==> config.mk <==
export PLATFORM = ihp-sg13g2
export DESIGN_NAME = tff_chain_flat
export DESIGN_NICKNAME = d
export VERILOG_FILES = /design/src/rtl/tff_chain_if.sv /design/src/rtl/tff_chain.sv /design/src/flat_wrapper.sv
export SDC_FILE = /design/constraint.sdc
export NUM_CORES = 1
export LEC_CHECK = 0
export ABC_AREA = 0
export BUFFER_PORTS_ARGS = -buffer_cell sg13g2_buf_2
export CAP_MARGIN = 15
export CELL_PAD_IN_SITES_DETAIL_PLACEMENT = 1
export CELL_PAD_IN_SITES_GLOBAL_PLACEMENT = 1
export CORE_AREA = 22 22 85 88
export CTS_CLUSTER_SIZE = 7
export DETAILED_ROUTE_END_ITERATION = 10
export DIE_AREA = 0 0 107 110
export PLACE_DENSITY_LB_ADDON = 0.1
export SLEW_MARGIN = 0
export SYNTH_ARGS = -nofsm -noshare
export SYNTH_HDL_FRONTEND = slang
export SYNTH_SLANG_ARGS = --single-unit
==> constraint.sdc <==
create_clock -name clk -period 0.8 [get_ports clk]
set_clock_uncertainty 0.05 [all_clocks]
set_input_delay 0.12 -clock clk [delete_from_list [all_inputs] [get_ports clk]]
set_output_delay 0.12 -clock clk [all_outputs]
set_load 0.01 [all_outputs]
==> src/rtl/tff_chain_if.sv <==
`default_nettype none
// ============================================================================
// Module      : tff_chain_if
// Description : Control/data bundle for tff_chain. The master drives the
//               controls and lane data, the slave returns the stage outputs.
//               toggle_cnt exists only when TFF_CHAIN_TCNT_EN is defined.
// Revision    : 1.0 - initial release
// ============================================================================
interface tff_chain_if #(
    parameter int WIDTH = 1,
    parameter int DEPTH = 2,
    parameter int TAP_W = (DEPTH > 1) ? $clog2(DEPTH) : 1,
    parameter int CNT_W = 8
);
    logic             en;
    logic             clr;
    logic             mode;
    logic [WIDTH-1:0] data;
    logic [TAP_W-1:0] tap_sel;
    logic [WIDTH-1:0] q;
    logic [WIDTH-1:0] q_tap;
    logic             q_valid;

    if (WIDTH < 1 || DEPTH < 1 || TAP_W < 1 || CNT_W < 1) begin : g_param_check
        $error("tff_chain_if: WIDTH, DEPTH, TAP_W and CNT_W must all be >= 1");
    end

`ifdef TFF_CHAIN_TCNT_EN
    logic [CNT_W-1:0] toggle_cnt;

    modport master (output en, clr, mode, data, tap_sel,
                    input  q, q_tap, q_valid, toggle_cnt);
    modport slave  (input  en, clr, mode, data, tap_sel,
                    output q, q_tap, q_valid, toggle_cnt);
`else
    modport master (output en, clr, mode, data, tap_sel,
                    input  q, q_tap, q_valid);
    modport slave  (input  en, clr, mode, data, tap_sel,
                    output q, q_tap, q_valid);
`endif
endinterface
`default_nettype wire

==> src/rtl/tff_chain.sv <==
`default_nettype none
// ============================================================================
// Module      : tff_chain
// Description : WIDTH lanes of DEPTH-stage toggle (T-FF) or delay (D shift)
//               cascade with enable, sync clear, fill-valid flag and stage tap.
//               Optional toggle counter on q enabled by TFF_CHAIN_TCNT_EN.
// Revision    : 1.0 - initial release
// ============================================================================
module tff_chain #(
    parameter int WIDTH = 1,
    parameter int DEPTH = 2,
    parameter int TAP_W = (DEPTH > 1) ? $clog2(DEPTH) : 1,
    parameter int CNT_W = 8
) (
    input  logic       clk,
    input  logic       rst,
    tff_chain_if.slave bus
);
    localparam int                FILL_W   = $clog2(DEPTH + 1);
    localparam logic [FILL_W-1:0] FILL_MAX = FILL_W'(DEPTH);

    logic [WIDTH-1:0]  stage_q [DEPTH];
    logic [WIDTH-1:0]  stage_d [DEPTH];
    logic [FILL_W-1:0] fill_q;
    logic [FILL_W-1:0] fill_d;
    logic              valid_q;
    logic [WIDTH-1:0]  tap_mux;

    if (WIDTH < 1 || DEPTH < 1 || TAP_W < 1 || CNT_W < 1) begin : g_param_check
        $error("tff_chain: WIDTH, DEPTH, TAP_W and CNT_W must all be >= 1");
    end

    // Each stage is fed by its predecessor's old value; stage 0 by lane data.
    for (genvar k = 0; k < DEPTH; k++) begin : g_stage
        logic [WIDTH-1:0] src;
        if (k == 0) begin : g_head
            assign src = bus.data;
        end else begin : g_link
            assign src = stage_q[k-1];
        end
        assign stage_d[k] = bus.mode ? src : (stage_q[k] ^ src);
    end

    assign fill_d = (fill_q == FILL_MAX) ? fill_q : fill_q + FILL_W'(1);

    always_ff @(posedge clk or posedge rst) begin
        if (rst) begin
            for (int k = 0; k < DEPTH; k++) stage_q[k] <= '0;
            fill_q  <= '0;
            valid_q <= 1'b0;
        end else if (bus.clr) begin
            for (int k = 0; k < DEPTH; k++) stage_q[k] <= '0;
            fill_q  <= '0;
            valid_q <= 1'b0;
        end else if (bus.en) begin
            for (int k = 0; k < DEPTH; k++) stage_q[k] <= stage_d[k];
            fill_q  <= fill_d;
            valid_q <= (fill_d == FILL_MAX);
        end
    end

    // Out-of-range selects fall through to zero.
    always_comb begin
        tap_mux = '0;
        for (int k = 0; k < DEPTH; k++) begin
            if (32'(bus.tap_sel) == k) tap_mux = stage_q[k];
        end
    end

    assign bus.q       = stage_q[DEPTH-1];
    assign bus.q_tap   = tap_mux;
    assign bus.q_valid = valid_q;

`ifdef TFF_CHAIN_TCNT_EN
    logic [WIDTH-1:0] q_prev_q;
    logic [CNT_W-1:0] tcnt_q;

    // A change on q is counted one enabled edge after it becomes visible.
    always_ff @(posedge clk or posedge rst) begin
        if (rst) begin
            q_prev_q <= '0;
            tcnt_q   <= '0;
        end else if (bus.clr) begin
            q_prev_q <= '0;
            tcnt_q   <= '0;
        end else if (bus.en) begin
            q_prev_q <= stage_q[DEPTH-1];
            if ((stage_q[DEPTH-1] != q_prev_q) && (tcnt_q != '1)) begin
                tcnt_q <= tcnt_q + CNT_W'(1);
            end
        end
    end

    assign bus.toggle_cnt = tcnt_q;
`endif
endmodule
`default_nettype wire

==> src/flat_wrapper.sv <==
// flat-port wrapper written by rule: the top's interface ports become plain ports
module tff_chain_flat 
#(
    parameter int WIDTH = 1,
    parameter int DEPTH = 2,
    parameter int TAP_W = (DEPTH > 1) ? $clog2(DEPTH) : 1,
    parameter int CNT_W = 8
)
  (clk, rst, bus_en, bus_clr, bus_mode, bus_data, bus_tap_sel, bus_q, bus_q_tap, bus_q_valid);
  tff_chain_if #(.WIDTH(WIDTH), .DEPTH(DEPTH), .TAP_W(TAP_W), .CNT_W(CNT_W)) bus_i ();
  input  logic clk;
  input  logic rst;
  input wire logic [$bits(bus_i.en)-1:0] bus_en;
  input wire logic [$bits(bus_i.clr)-1:0] bus_clr;
  input wire logic [$bits(bus_i.mode)-1:0] bus_mode;
  input wire logic [$bits(bus_i.data)-1:0] bus_data;
  input wire logic [$bits(bus_i.tap_sel)-1:0] bus_tap_sel;
  output wire logic [$bits(bus_i.q)-1:0] bus_q;
  output wire logic [$bits(bus_i.q_tap)-1:0] bus_q_tap;
  output wire logic [$bits(bus_i.q_valid)-1:0] bus_q_valid;
  assign bus_i.en = bus_en;
  assign bus_i.clr = bus_clr;
  assign bus_i.mode = bus_mode;
  assign bus_i.data = bus_data;
  assign bus_i.tap_sel = bus_tap_sel;
  assign bus_q = bus_i.q;
  assign bus_q_tap = bus_i.q_tap;
  assign bus_q_valid = bus_i.q_valid;
  tff_chain #(.WIDTH(WIDTH), .DEPTH(DEPTH), .TAP_W(TAP_W), .CNT_W(CNT_W)) u_core (.clk(clk), .rst(rst), .bus(bus_i));
endmodule
==> ihp-sg13g2_excerpts/config.mk <==
# Some lines of ihp-sg13g2/config.mk
# The design's config.mk overrides what is set with ?=.
export DONT_USE_CELLS += \
sg13g2_lgcp_1 \
sg13g2_sighold \
sg13g2_slgcp_1 \
sg13g2_dfrbp_2
export IO_PLACER_V ?= Metal2
export IO_PLACER_H ?= Metal3
export CORE_MARGIN ?= 17.5
export PLACE_DENSITY ?= 0.65
export MIN_ROUTING_LAYER    ?= Metal2
export MAX_ROUTING_LAYER    ?= Metal5
==> ihp-sg13g2_excerpts/tech.lef <==
# Some lines of ihp-sg13g2/lef/sg13g2_tech.lef
LAYER Metal1
  TYPE ROUTING ;
  DIRECTION HORIZONTAL ;
  PITCH 0.42 ;
  WIDTH 0.16 ;
END Metal1
LAYER Metal2
  TYPE ROUTING ;
  DIRECTION VERTICAL ;
  PITCH 0.48 ;
  WIDTH 0.20 ;
END Metal2
LAYER Metal3
  TYPE ROUTING ;
  DIRECTION HORIZONTAL ;
  PITCH 0.42 ;
  WIDTH 0.20 ;
END Metal3
LAYER Metal4
  TYPE ROUTING ;
  DIRECTION VERTICAL ;
  PITCH 0.48 ;
  WIDTH 0.20 ;
END Metal4
LAYER Metal5
  TYPE ROUTING ;
  DIRECTION HORIZONTAL ;
  PITCH 0.42 ;
  WIDTH 0.20 ;
END Metal5
# Some lines of ihp-sg13g2/lef/sg13g2_stdcell.lef
SITE CoreSite
  CLASS CORE ;
  SIZE 0.48 BY 3.78 ;
END CoreSite
==> ihp-sg13g2_excerpts/setRC.tcl <==
# Some lines of ihp-sg13g2/setRC.tcl
# kohm/um and pF/um, for estimates until the routed wires are extracted.
set_layer_rc -layer Metal2 -resistance 2.53519E-03 -capacitance 1.69121E-04
set_layer_rc -layer Metal3 -resistance 1.54329E-03 -capacitance 1.82832E-04
set_layer_rc -layer Metal4 -resistance 6.31424E-04 -capacitance 1.66454E-04
set_layer_rc -layer Metal5 -resistance 6.84051E-04 -capacitance 8.57431E-05
set_wire_rc -signal -resistance 2.07259E-03 -capacitance 1.73072E-04
set_wire_rc -clock -resistance 2.48603E-03 -capacitance 1.44812E-04
==> ihp-sg13g2_excerpts/cells.lib <==
/* Excerpt of the cell library that the flow read, with its values unchanged. Cells: for some kinds
   of gate, the type with the most total area after synthesis (run 1). It also covers part of the
   worst setup path after synthesis (run 1). Delay tables are given for some arcs of that path, cut
   to the rows and columns near its slews and loads. Of an arc's conditions, only those that set its
   delay on the path are kept. The other tables are samples, cut to their first index points.
   Everything else is left out. */
/* ihp-sg13g2/lib/sg13g2_stdcell_typ_1p20V_25C.lib */
library (sg13g2_stdcell_typ_1p20V_25C) {
  delay_model : table_lookup;
  capacitive_load_unit (1,pf);
  leakage_power_unit : "1pW";
  time_unit : "1ns";
  voltage_unit : "1V";
  nom_temperature : 25;
  nom_voltage : 1.2;
  operating_conditions (sg13g2_stdcell_typ_1p20V_25C) {
    process : 1;
    temperature : 25;
    voltage : 1.2;
  }
  power_lut_template (POWER_7x7ds1) {
    variable_1 : input_transition_time;
    variable_2 : total_output_net_capacitance;
  }
  lu_table_template (TIMING_DELAY_7x7ds1) {
    variable_1 : input_net_transition;
    variable_2 : total_output_net_capacitance;
  }
  power_lut_template (passive_POWER_7x1ds1) {
    variable_1 : input_transition_time;
  }
  cell (sg13g2_a22oi_1) {
    area : 10.8486;
    cell_leakage_power : 138.865;
    pin (Y) {
      direction : "output";
      function : "!((A1*A2)+(B1*B2))";
      timing () {
        related_pin : "A2";
        timing_sense : negative_unate;
        timing_type : combinational;
        when : "(A1 * B1)";
        cell_rise (TIMING_DELAY_7x7ds1) {
          index_1 ("0.0186, 0.0966, 0.174");
          index_2 ("0.001, 0.0234, 0.039");
          values ( \
            "0.0613914, 0.19217, 0.281642", \
            "0.0914372, 0.225951, 0.315976", \
            "0.110246, 0.254308, 0.345001" \
          );
        }
      }
    }
    pin (A1) {
      direction : "input";
      capacitance : 0.00310361;
    }
    pin (A2) {
      direction : "input";
      capacitance : 0.00309569;
    }
    pin (B1) {
      direction : "input";
      capacitance : 0.00303787;
    }
    pin (B2) {
      direction : "input";
      capacitance : 0.00301539;
    }
  }
  cell (sg13g2_dfrbpq_1) {
    area : 48.9888;
    cell_leakage_power : 510.516;
    pin (Q) {
      direction : "output";
      function : "IQ";
      timing () {
        related_pin : "CLK";
        timing_sense : non_unate;
        timing_type : rising_edge;
        cell_rise (TIMING_DELAY_7x7ds1) {
          index_1 ("0.0186, 0.0966");
          index_2 ("0.001, 0.0234, 0.039");
          values ( \
            "0.156312, 0.221556, 0.264872", \
            "0.193883, 0.259702, 0.303134" \
          );
        }
      }
    }
    pin (CLK) {
      direction : "input";
      capacitance : 0.00276968;
      internal_power () {
        rise_power (passive_POWER_7x1ds1) {
          index_1 ("0.0186, 0.0966, 0.174");
          values ( \
            "0.0110468, 0.0106605, 0.0106869" \
          );
        }
      }
    }
    pin (D) {
      direction : "input";
      capacitance : 0.00141962;
    }
    pin (RESET_B) {
      direction : "input";
      capacitance : 0.00508666;
    }
    ff (IQ,IQN) {
      clear : "RESET_B'";
      clocked_on : "CLK";
      next_state : "D";
    }
  }
  cell (sg13g2_mux2_1) {
    area : 18.144;
    cell_leakage_power : 246.339;
    pin (X) {
      direction : "output";
      function : "(!S*A0)+(S*A1)";
      timing () {
        related_pin : "S";
        timing_sense : negative_unate;
        timing_type : combinational;
        when : "(A0 * !A1)";
        cell_fall (TIMING_DELAY_7x7ds1) {
          index_1 ("0.0186, 0.0966");
          index_2 ("0.001, 0.0234");
          values ( \
            "0.138607, 0.204684", \
            "0.171992, 0.237997" \
          );
        }
      }
      internal_power () {
        related_pin : "S";
        rise_power (POWER_7x7ds1) {
          index_1 ("0.0186, 0.0966");
          index_2 ("0.001, 0.0234, 0.039");
          values ( \
            "0.00907677, 0.00945737, 0.00948487", \
            "0.00898543, 0.00934673, 0.00940513" \
          );
        }
      }
    }
    pin (A0) {
      direction : "input";
      capacitance : 0.00278055;
    }
    pin (A1) {
      direction : "input";
      capacitance : 0.00288461;
    }
    pin (S) {
      direction : "input";
      capacitance : 0.00505031;
    }
  }
  cell (sg13g2_nor2_1) {
    area : 7.2576;
    cell_leakage_power : 82.9235;
    pin (Y) {
      direction : "output";
      function : "!(A+B)";
      timing () {
        related_pin : "B";
        timing_sense : negative_unate;
        timing_type : combinational;
        cell_fall (TIMING_DELAY_7x7ds1) {
          index_1 ("0.0186, 0.0966");
          index_2 ("0.001, 0.0234, 0.039");
          values ( \
            "0.0219387, 0.0737406, 0.108211", \
            "0.0431965, 0.119781, 0.157191" \
          );
        }
      }
    }
    pin (A) {
      direction : "input";
      capacitance : 0.00304068;
    }
    pin (B) {
      direction : "input";
      capacitance : 0.00291906;
    }
  }
}
## The excerpt's cells in the synthesized netlist (run 1)

Cells by type:

| cell | number | total area (um2) |
|---|---|---|
| dfrbpq_1 | 4 | 196.0 |
| mux2_1 | 3 | 54.4 |
| nor2_1 | 4 | 29.0 |
| a22oi_1 | 2 | 21.7 |
| types not in the excerpt (6) | 7 | 74.4 |
| total | 20 | 375.5 |

## Slew, load and delay along the worst setup path after synthesis (run 1)

No wires, ideal clock.

- Path kind: reg-to-reg
- Launch clock arrival: 0.0000 ns

Arcs:

| cell | timing arc | edges | input slew (ns) | fanout | output load (pF) | cell delay (ns) | output arrival (ns) |
|---|---|---|---|---|---|---|---|
| dfrbpq_1 | CLK->Q | rise->rise | 0.0000 | 4 | 0.0211 | 0.2058 | 0.2058 |
| mux2_1 | S->X | rise->fall | 0.0943 | 1 | 0.0030 | 0.1770 | 0.3828 |
| a22oi_1 | A2->Y | fall->rise | 0.0349 | 1 | 0.0030 | 0.0794 | 0.4621 |
| nor2_1 | B->Y | rise->fall | 0.0689 | 1 | 0.0014 | 0.0370 | 0.4991 |

- Arrival time: 0.4991 ns
- Required time: 0.6314 ns
- Setup slack: 0.1323 ns

==> summary.md, run 1 <==
| Metric | Value |
|---|---|
| Die Wd | `107 um` |
| DR vias/cell | `5.53` |
| Seq/Total Area, Yosys | `0.522` |
| Post-CTS setup buffers | `0` |
| Avg Inst Size Synth | `18.8 um^2` |
| Worst VDD drop | `0.00430 V` |
| Port Buf Inserts | `9` |
| First-pass GRT wire length | `1380 um` |
| Util after Layout | `0.120` |
| Initial antenna violation count | `0` |
| ANT nets after route | `0` |
| Max-fanout violation count | `0` |
| Mapped Cells | `20` |
| Total number of vias | `177` |
| Outcome | `finished, final reports clean` |
| Design area | `484 um^2` |
| MaxCap Viol Count | `0` |
| Synth cell types | `10` |
| Worst setup SP type | `register` |
| Slew Viols, Final | `0` |
| CTS Sinks | `4` |
| Detailed Route WL | `906 um` |
| WL Metal3 | `380 um` |
| Maximum buffer depth of the clock tree | `2` |
| Fillers | `320` |
| Core Region | `4040 um^2` |
| Hold WC Path Type | `in2reg` |
| Worst-Margin Slew | `0.117 ns` |
| Largest net degree at the start of global routing | `8` |
| Total GRT Usage | `0.0122` |
| Initial detailed-routing violation count | `1` |
| Max Fanout on Critical Path | `5` |
| Layout Nets | `41` |
| Setup violations, final | `0` |
| Ys Warns | `1` |
| Post-CTS Resized | `0` |
| Total power | `0.466 mW` |
| Final Hold Fails | `0` |
| Die Area | `11,800 um^2` |
| Minimum clock period | `0.754 ns` |
| Grt total ovfl | `0` |
| Metal4 Wirelength | `0 um` |
| Antenna cells | `0` |
| Clock Latency Late Sink | `0.13 ns` |
| Crit end category | `output pin` |
| CTS Buf Count | `3` |
| Leak pwr | `219 nW` |
| Worst-path clk slew | `0.03 ns` |
| Initial Util | `0.0930` |
| Placed cell areas | `457 um^2` |
| Worst Path Buf+Inv | `1` |
| Power density cells | `963 nW/um^2` |
| Rel. slew slack | `0.953` |
| CTS tree | `built` |
| Hold Worst Slack | `0.0812 ns` |
| Site Rows | `17` |
| DRC Markers | `0` |
| Crit-path slowest cell | `dfrbpq_1` |
| P&R area growth vs syn | `29.0%` |
| I/O pins | `10` |
| Share of cells above drive strength 1 | `0.406` |
| CP top delay family | `flip-flops` |
| Worst EP arrival | `0.58 ns` |
| Hold_buf cts | `0` |
| # Taps | `0` |
| Placer congestion estimate | `0.458` |
| Synth Cell Area | `376 um^2` |
| Vias in the first global route | `201` |
| Max incr delay on CP | `0.22 ns` |
| Root Driver | `buf_2` |
| DRT Metal2 WL | `525 um` |
| Synthesis-stage register bit count | `4` |
| Sequence of cells on the critical path | `mux2_2 -> buf_2` |
| Initial DRT Pass Iterations | `2` |
| Top Metal Used | `Metal3` |
| Fin Setup TNS | `0 ns` |
| Drt wl/cell | `28.3 um` |
| Syn nets | `27` |
| Fmax achieved | `1.33 GHz` |
| Worst Path Required | `0.63 ns` |
| # H-tree levels | `1` |
| Die Y | `110 um` |
| Final worst path period share | `0.943` |
| Critical Setup Path Class | `reg2out` |
| RSZ-0062 raised after global routing | `false` |
[kinds of logic after synthesis]
group / after synthesis / synth area share
AO/OA/AOI/OAI: 4 / 0.106
XOR/XNOR: 1 / 0.0387
buffers and inverters: 1 / 0.0145
flip-flops: 4 / 0.522
multiplexers: 4 / 0.198
AND/OR/NAND/NOR: 6 / 0.121
[registers in the layout, summed over array words and instances, names as in the netlist]
register	cells
u_core.bus.q	1
u_core.fill_q	2
u_core.g_stage.src	1
[layout by cell type, fill, tap and decap left out]
| master | netlist | routed |
|---|---|---|
| mux2_2 | 1 | 1 |
| nand2_1 | 1 | 1 |
| xor2_1 | 1 | 1 |
| nor2_1 | 4 | 4 |
| nand2b_1 | 1 | 1 |
| buf_2 | 0 | 12 |
| o21ai_1 | 2 | 2 |
| inv_1 | 1 | 1 |
| dfrbpq_1 | 4 | 4 |
| a22oi_1 | 2 | 2 |
| mux2_1 | 3 | 3 |
[Yosys cell counts, drive strengths merged]
cell type | count | area, um^2
xor2 | 1 | 14.5
nand2b | 1 | 9.07
nor2 | 4 | 29.0
nand2 | 1 | 7.26
o21ai | 2 | 18.1
a22oi | 2 | 21.7
inv | 1 | 5.44
mux2 | 4 | 74.4
dfrbpq | 4 | 196
[metrics by stage]
stage | cells | setup slack (ns)
finish | 32 | 0.0459
detailed placement | 29 | 0.0782
floorplan | 20 | 0.132
CTS | 32 | 0.0353
global placement | 29 | 0.0825
global route | 32 | 0.00776
[layout make-up]
type / count / area [um^2] / share of cell area
multi-input cells: 15 / 174 / 0.360
clock buffers: 3 / 27.2 / 0.0562
flip-flops and latches: 4 / 196 / 0.404
inverters: 1 / 5.44 / 0.0112
repair buffers: 9 / 81.6 / 0.169
[final timing paths]
| check | cells after the start | slack [ns] | end | start |
|---|---|---|---|---|
| setup reg to reg | 3 | 0.08 | u_core.g_stage[1].src$_DFFE_PP0P_ | u_core.g_stage[1].src$_DFFE_PP0P_ |
| hold / removal | 2 | 0.08 | u_core.bus.q$_DFFE_PP0P_ | bus_clr |
| max in group asynchronous | 2 | 0.46 | u_core.fill_q[1]$_DFFE_PP0P_ | rst |
| hold reg to reg | 2 | 0.29 | u_core.fill_q[0]$_DFFE_PP0P_ | u_core.fill_q[0]$_DFFE_PP0P_ |
| min in group asynchronous | 2 | 0.22 | u_core.g_stage[1].src$_DFFE_PP0P_ | rst |
| setup / recovery | 2 | 0.05 | bus_q_tap | u_core.g_stage[1].src$_DFFE_PP0P_ |
[where the power goes]
| part | total (mW) | internal, mW | switching, mW |
|---|---|---|---|
| combinational | 0.0544 | 0.0311 | 0.0232 |
| clock | 0.118 | 0.0729 | 0.0447 |
| sequential | 0.294 | 0.287 | 0.00749 |
| total | 0.466 | 0.391 | 0.0754 |
[per-layer routing]
metal	global-route usage	vias up
Metal2	0.0343	80
Metal3	0.0166	0
Metal1	-	97
Metal5	0	-
Metal4	0	0
(Power assumes the default switching activity.)
==> run 2, diff against run 1 <==
Settings changed: RECOVER_POWER set to 100.
==> run 2 against run 1 <==
Compared with the run above:
- register-to-register slack about the same
- cell area down 0.75%
- core utilization down 0.090 points
- routed wire length down 0.44%
- clock power about the same
- power down 0.27%
- non-clock buffer count unchanged
- largest cell class unchanged
- highest routed layer is now Metal4
==> summary.md, run 2 (synthesis results as in run 1) <==
| Metric | Value |
|---|---|
| Outcome | `finished, final reports clean (unchanged)` |
| Initial DRT Pass Iterations | `2 (unchanged)` |
| Power density cells | `967 nW/um^2 (was 963 nW/um^2)` |
| Final worst setup slack | `0.0471 ns (was 0.0459 ns)` |
| ANT nets after route | `0 (unchanged)` |
| Core Region | `4040 um^2 (unchanged)` |
| Share of cells above drive strength 1 | `0.344 (was 0.406)` |
| WL Metal3 | `376 um (was 380 um)` |
| # Taps | `0 (unchanged)` |
| DRT Metal2 WL | `523 um (was 525 um)` |
| CTS tree | `built (unchanged)` |
| Worst setup SP type | `register (unchanged)` |
| Minimum clock period | `0.753 ns (was 0.754 ns)` |
| Root Driver | `buf_2 (unchanged)` |
| Die Wd | `107 um (unchanged)` |
| Placed cell areas | `457 um^2 (unchanged)` |
| Slew Viols, Final | `0 (unchanged)` |
| Maximum buffer depth of the clock tree | `2 (unchanged)` |
| Initial antenna violation count | `0 (unchanged)` |
| Worst Path Buf+Inv | `1 (unchanged)` |
| I/O pins | `10 (unchanged)` |
| Worst Setup EP | `bus_q_tap (unchanged)` |
| First-pass GRT wire length | `1380 um (unchanged)` |
| Hold Worst Slack | `0.0812 ns (about the same)` |
| Site Rows | `17 (unchanged)` |
| Placer congestion estimate | `0.458 (unchanged)` |
| Worst VDD drop | `0.00430 V (about the same)` |
| Fin Setup TNS | `0 ns (unchanged)` |
| Total GRT Usage | `0.0122 (unchanged)` |
| Worst r2r src | `u_core.g_stage[1].src$_DFFE_PP0P_ (unchanged)` |
| Placed cells | `29 (unchanged)` |
| Util after Layout | `0.119 (was 0.120)` |
| Antenna cells | `0 (unchanged)` |
| Stages on worst setup path | `2 (unchanged)` |
| Setup violations, final | `0 (unchanged)` |
| Rel. slew slack | `0.953 (about the same)` |
| CP top delay family | `flip-flops (unchanged)` |
| Port Buf Inserts | `9 (unchanged)` |
| Pre-CTS setup slack | `0.0782 ns (unchanged)` |
| Layout Nets | `41 (unchanged)` |
| Initial detailed-routing violation count | `1 (unchanged)` |
| Die Y | `110 um (unchanged)` |
| Top Metal Used | `Metal4 (was Metal3)` |
| Final worst path period share | `0.941 (was 0.943)` |
| Hold WC Path Type | `in2reg (unchanged)` |
| Reg-to-Reg End | `u_core.g_stage[1].src$_DFFE_PP0P_ (unchanged)` |
| Post-CTS Resized | `0 (unchanged)` |
| Worst EP arrival | `0.58 ns (about the same)` |
| Fmax achieved | `1.33 GHz (about the same)` |
| Reg2Reg Depth | `3 (unchanged)` |
| Crit-path slowest cell | `dfrbpq_1 (unchanged)` |
| CTS Buf Count | `3 (unchanged)` |
| CTS Sinks | `4 (unchanged)` |
| # H-tree levels | `1 (unchanged)` |
| Max Fanout on Critical Path | `5 (unchanged)` |
| Critical Setup Path Class | `reg2out (unchanged)` |
| Largest register FFs | `2 (unchanged)` |
| Post-CTS setup buffers | `0 (unchanged)` |
| Grt total ovfl | `0 (unchanged)` |
| P&R area growth vs syn | `28.0% (was 29.0%)` |
| Clock Latency Late Sink | `0.13 ns (about the same)` |
| Top reg by flops | `u_core.fill_q (unchanged)` |
| Die Area | `11,800 um^2 (unchanged)` |
| Metal4 Wirelength | `2 um (was 0 um)` |
| Worst-Margin Slew | `0.117 ns (about the same)` |
| Vias in the first global route | `201 (unchanged)` |
| Max-fanout violation count | `0 (unchanged)` |
| Worst-path clk slew | `0.03 ns (about the same)` |
| RSZ-0062 raised after global routing | `false (unchanged)` |
| Leak pwr | `219 nW (about the same)` |
| Crit end category | `output pin (unchanged)` |
| Design area | `481 um^2 (was 484 um^2)` |
| DRC Markers | `0 (unchanged)` |
| MaxCap Viol Count | `0 (unchanged)` |
| Non-Filler Instances | `32 (unchanged)` |
| Commonest cells after routing, fill and taps aside | `buf_2 (10), nor2_1 (4), dfrbpq_1 (4) (was buf_2 (12), nor2_1 (4), dfrbpq_1 (4))` |
| Largest net degree at the start of global routing | `8 (unchanged)` |
| Final Hold Fails | `0 (unchanged)` |
| Hold_buf cts | `0 (unchanged)` |
| Commonest non-fill, non-tap cell in the layout | `buf_2 (unchanged)` |
| Initial Util | `0.0930 (unchanged)` |
| Total number of vias | `177 (unchanged)` |
| Detailed Route WL | `902 um (was 906 um)` |
| CP startpoint | `u_core.g_stage[1].src$_DFFE_PP0P_ (unchanged)` |
| Sequence of cells on the critical path | `mux2_2 -> buf_2 (unchanged)` |
| Max incr delay on CP | `0.21 ns (was 0.22 ns)` |
| R2r setup slk | `0.08 ns (about the same)` |
| Total power | `0.465 mW (was 0.466 mW)` |
| Worst Path Required | `0.63 ns (about the same)` |
| DR vias/cell | `5.53 (unchanged)` |
| Drt wl/cell | `28.2 um (was 28.3 um)` |
run 2: cell types whose count changed in the layout (fill, tap and decap cells not counted):
cell / change
buf_1: +2
buf_2: -2
run 2: power breakdown:
| group | internal, mW | switching (mW) |
|---|---|---|
| Sequential | 0.287 | 0.00734 |
| Clock | 0.0729 | 0.0447 |
| Combinational | 0.0301 | 0.0231 |
| Total | 0.390 | 0.0752 |
run 2: cell type report:
class / count / area (um^2)
inverters: 1 / 5.44
repair buffers: 9 / 78.0
clock buffers: 3 / 27.2
fillers: 320 / 3560
multi-input cells: 15 / 174
flip-flops and latches: 4 / 196
run 2: worst min-delay path by stage:
stage            start                      endpoint  slack [ns]  cells past startpoint
2_1_floorplan  bus_clr      u_core.bus.q$_DFFE_PP0P_        0.13                      1
3_3_place_gp   bus_clr  u_core.fill_q[0]$_DFFE_PP0P_        0.22                      2
3_5_place_dp   bus_clr  u_core.fill_q[0]$_DFFE_PP0P_        0.22                      2
4_1_cts        bus_clr      u_core.bus.q$_DFFE_PP0P_        0.08                      2
5_1_grt        bus_clr      u_core.bus.q$_DFFE_PP0P_        0.08                      2
6_report       bus_clr      u_core.bus.q$_DFFE_PP0P_        0.08                      2
run 2: per-layer routing:
layer | global-route usage | vias to the layer above
Metal5 | 0 | -
Metal2 | 0.0343 | 78
Metal4 | 0 | 0
Metal3 | 0.0166 | 2
Metal1 | - | 97
==> run 3, diff against run 2 <==
Settings changed: ABC_AREA 0 to 1, TNS_END_PERCENT set to 30.
==> run 3 against run 2 <==
Compared with the run above:
- worst setup slack gained 0.024 ns
- fmax up 3.3%
- core utilization rose by 1.2 points
- clock-buffer cell count stayed put
- via count grew 19%
- register-to-register slack improved by 0.07 ns
- power fell by 0.79%
- cell area is 9.8% higher
- sequential cell count unchanged
- global-route usage grew 0.090 points
- critical endpoint unchanged
- sequential power hardly changed
==> summary.md, run 3 <==
| Metric | Value |
|---|---|
| Leak pwr | `215 nW (was 219 nW)` |
| Largest net degree at the start of global routing | `6 (was 8)` |
| Clock Latency Late Sink | `0.13 ns (about the same)` |
| Total number of vias | `211 (was 177)` |
| Worst Path Required | `0.63 ns (about the same)` |
| Avg Inst Size Synth | `12.9 um^2 (was 18.8 um^2)` |
| Footprint of the multi-input gates | `180 um^2 (was 174 um^2)` |
| Largest register FFs | `2 (unchanged)` |
| Root Driver | `buf_2 (unchanged)` |
| First-pass GRT wire length | `1470 um (was 1380 um)` |
| Max incr delay on CP | `0.20 ns (was 0.21 ns)` |
| DRC Markers | `0 (unchanged)` |
| Area leader, netlist | `dfrbpq_1 (unchanged)` |
| Rel. slew slack | `0.956 (was 0.953)` |
| Synthesis-stage register bit count | `4 (unchanged)` |
| Seq/Total Area, Yosys | `0.474 (was 0.522)` |
| Reg-to-Reg End | `u_core.g_stage[1].src$_DFFE_PP0P_ (unchanged)` |
| ANT nets after route | `0 (unchanged)` |
| Initial Util | `0.102 (was 0.0930)` |
| Reg2Reg Depth | `5 (was 3)` |
| Outcome | `finished, final reports clean (unchanged)` |
| Hold Path Origin | `bus_clr (unchanged)` |
| # H-tree levels | `1 (unchanged)` |
| Hold WC Path Type | `in2reg (unchanged)` |
| Mapped Cells | `32 (was 20)` |
| RSZ-0062 raised after global routing | `false (unchanged)` |
| Max Fanout on Critical Path | `4 (was 5)` |
| Setup violations, final | `0 (unchanged)` |
| Initial detailed-routing violation count | `6 (was 1)` |
| Hold Worst Slack | `0.0921 ns (was 0.0812 ns)` |
| Sequence of cells on the critical path | `inv_2 -> o21ai_1 -> buf_2 (was mux2_2 -> buf_2)` |
| Maximum buffer depth of the clock tree | `2 (unchanged)` |
| Die Wd | `107 um (unchanged)` |
| Total GRT Usage | `0.0131 (was 0.0122)` |
| Synth Cell Area | `414 um^2 (was 376 um^2)` |
| Synth cell types | `11 (was 10)` |
| Port Buf Inserts | `9 (unchanged)` |
| I/O pins | `10 (unchanged)` |
| Placed cells | `41 (was 29)` |
| Initial DRT Pass Iterations | `4 (was 2)` |
| Core Region | `4040 um^2 (unchanged)` |
| Drt wl/cell | `22.0 um (was 28.2 um)` |
| Fin Setup TNS | `0 ns (unchanged)` |
| Fillers | `327 (was 320)` |
| Worst-path clk slew | `0.03 ns (about the same)` |
| Design area | `528 um^2 (was 481 um^2)` |
| Die Area | `11,800 um^2 (unchanged)` |
| Worst Hold End | `u_core.fill_q[0]$_DFFE_PP0P_ (was u_core.bus.q$_DFFE_PP0P_)` |
| Count leader, synth | `nand2_1` |
| Top reg by flops | `u_core.fill_q (unchanged)` |
| CTS Buf Count | `3 (unchanged)` |
| P&R area growth vs syn | `27.6% (was 28.0%)` |
| Hold_buf cts | `0 (unchanged)` |
| Ys Warns | `1 (unchanged)` |
| Worst EP arrival | `0.56 ns (was 0.58 ns)` |
| Sequential cell area | `200 um^2 (was 196 um^2)` |
| CTS tree | `built (unchanged)` |
| CP top delay family | `flip-flops (unchanged)` |
| DR vias/cell | `4.69 (was 5.53)` |
| Vias in the first global route | `222 (was 201)` |
| Worst Path Buf+Inv | `2 (was 1)` |
| R2r setup slk | `0.15 ns (was 0.08 ns)` |
| Slew Viols, Final | `0 (unchanged)` |
| Antenna cells | `0 (unchanged)` |
| Fmax achieved | `1.37 GHz (was 1.33 GHz)` |
| Grt total ovfl | `0 (unchanged)` |
| # Taps | `0 (unchanged)` |
| Crit-path slowest cell | `dfrbpq_2 (was dfrbpq_1)` |
| Layout Nets | `54 (was 41)` |
| Top cells by count, synth | `nand2_1 (9), inv_1 (5), dfrbpq_1 (4), nand3_1 (4), nor2_1 (3) (was dfrbpq_1 (4), nor2_1 (4), mux2_1 (3))` |
| Post-synth top area share | `0.474 (was 0.522)` |
| Critical Setup Path Class | `reg2out (unchanged)` |
| Final worst path period share | `0.911 (was 0.941)` |
| Syn nets | `39 (was 27)` |
| Ys flop type | `dfrbpq_1 (unchanged)` |
| Worst-Margin Slew | `0.111 ns (was 0.117 ns)` |
| Share of cells above drive strength 1 | `0.333 (was 0.344)` |
| Detailed Route WL | `988 um (was 902 um)` |
| Site Rows | `17 (unchanged)` |
| Worst r2r src | `u_core.g_stage[1].src$_DFFE_PP0P_ (unchanged)` |
| Final worst setup slack | `0.0709 ns (was 0.0471 ns)` |
| Commonest cells after routing, fill and taps aside | `nand2_1 (10), buf_2 (10), inv_1 (4), nand3_1 (4) (was buf_2 (10), nor2_1 (4), dfrbpq_1 (4))` |
| Power density cells | `874 nW/um^2 (was 967 nW/um^2)` |
| Worst setup SP type | `register (unchanged)` |
| Max-fanout violation count | `0 (unchanged)` |
| Worst hold stages | `2 (unchanged)` |
| Non-Filler Instances | `45 (was 32)` |
| Dpl hpwl | `866 um` |
| Die Y | `110 um (unchanged)` |
| Crit end category | `output pin (unchanged)` |
| Initial antenna violation count | `0 (unchanged)` |
| Placed cell areas | `495 um^2 (was 457 um^2)` |
| Worst VDD drop | `0.00325 V (was 0.00430 V)` |
| Placer congestion estimate | `0.475 (was 0.458)` |
| CTS Sinks | `4 (unchanged)` |
| Minimum clock period | `0.729 ns (was 0.753 ns)` |
| Leading post-synthesis cells by cell area | `dfrbpq_1 (47%), nand2_1 (16%), nand3_1 (8.8%) (was dfrbpq_1 (52%), mux2_1 (14%), nor2_1 (7.7%))` |
| MaxCap Viol Count | `0 (unchanged)` |
| Final Hold Fails | `0 (unchanged)` |
| Pre-CTS setup slack | `0.161 ns (was 0.0782 ns)` |
==> run 3: per-stage QoR <==
stage	power, mW	utilization
2_1_floorplan	0.319	-
3_3_place_gp	0.345	0.123
3_5_place_dp	0.347	0.123
4_1_cts	0.467	0.129
5_1_grt	0.483	0.131
6_report	0.461	0.131
==> run 3: worst max-delay path by stage <==
stage	startpoint	end	slack [ns]	cells after the start
after global placement	bus_en	u_core.g_stage[1].src$_DFFE_PP0P_	0.17	4
after detailed placement	u_core.g_stage[1].src$_DFFE_PP0P_	bus_q_tap	0.16	3
after global routing	u_core.g_stage[1].src$_DFFE_PP0P_	bus_q_tap	0.01	3
final	u_core.g_stage[1].src$_DFFE_PP0P_	bus_q_tap	0.07	3
after floorplan	u_core.bus.q$_DFFE_PP0P_	u_core.bus.q$_DFFE_PP0P_	0.23	4
after CTS	u_core.g_stage[1].src$_DFFE_PP0P_	bus_q_tap	0.01	3
==> run 3: power by group <==
| group | switching [mW] | total, mW | internal [mW] |
|---|---|---|---|
| sequential | 0.00667 | 0.295 | 0.288 |
| clock | 0.0446 | 0.118 | 0.0729 |
| combinational | 0.0261 | 0.0485 | 0.0224 |
==> run 3: timing repair <==
item | in CTS | in global routing
setup endpoints to repair | 0 | 1
gates resized for setup | 0 | 3
setup buffers | 0 | 1
==> run 3: final cells by class <==
type / instances / share of cell area
clock buffer: 3 / 0.0515
timing repair buffer: 10 / 0.162
sequential: 4 / 0.378
multi-input combinational: 22 / 0.340
inverter: 6 / 0.0687
==> run 3: per-layer routing <==
layer | routed length (um) | vias to the layer above | GRT usage | part of all wire
Metal4 | 0 | 0 | 0 | 0
Metal1 | - | 128 | - | -
Metal3 | 379 | 0 | 0.0169 | 0.38
Metal2 | 608 | 83 | 0.0380 | 0.62
Metal5 | 0 | - | 0 | 0
==> run 3: worst register-to-register path: cells and delay by family (launching register included) <==
| kind | cells | stage delay, ns |
|---|---|---|
| buf+inv | 1 | 0.08 |
| flops | 1 | 0.20 |
| simple gates | 4 | 0.21 |
==> run 3: cells by family (layout without fill, tap and decap cells) <==
kind of cell	after synthesis	in the layout	synth area share
flops	4	4	0.474
compound gates	2	2	0.0439
simple gates	20	20	0.399
buf+inv	6	19	0.0833
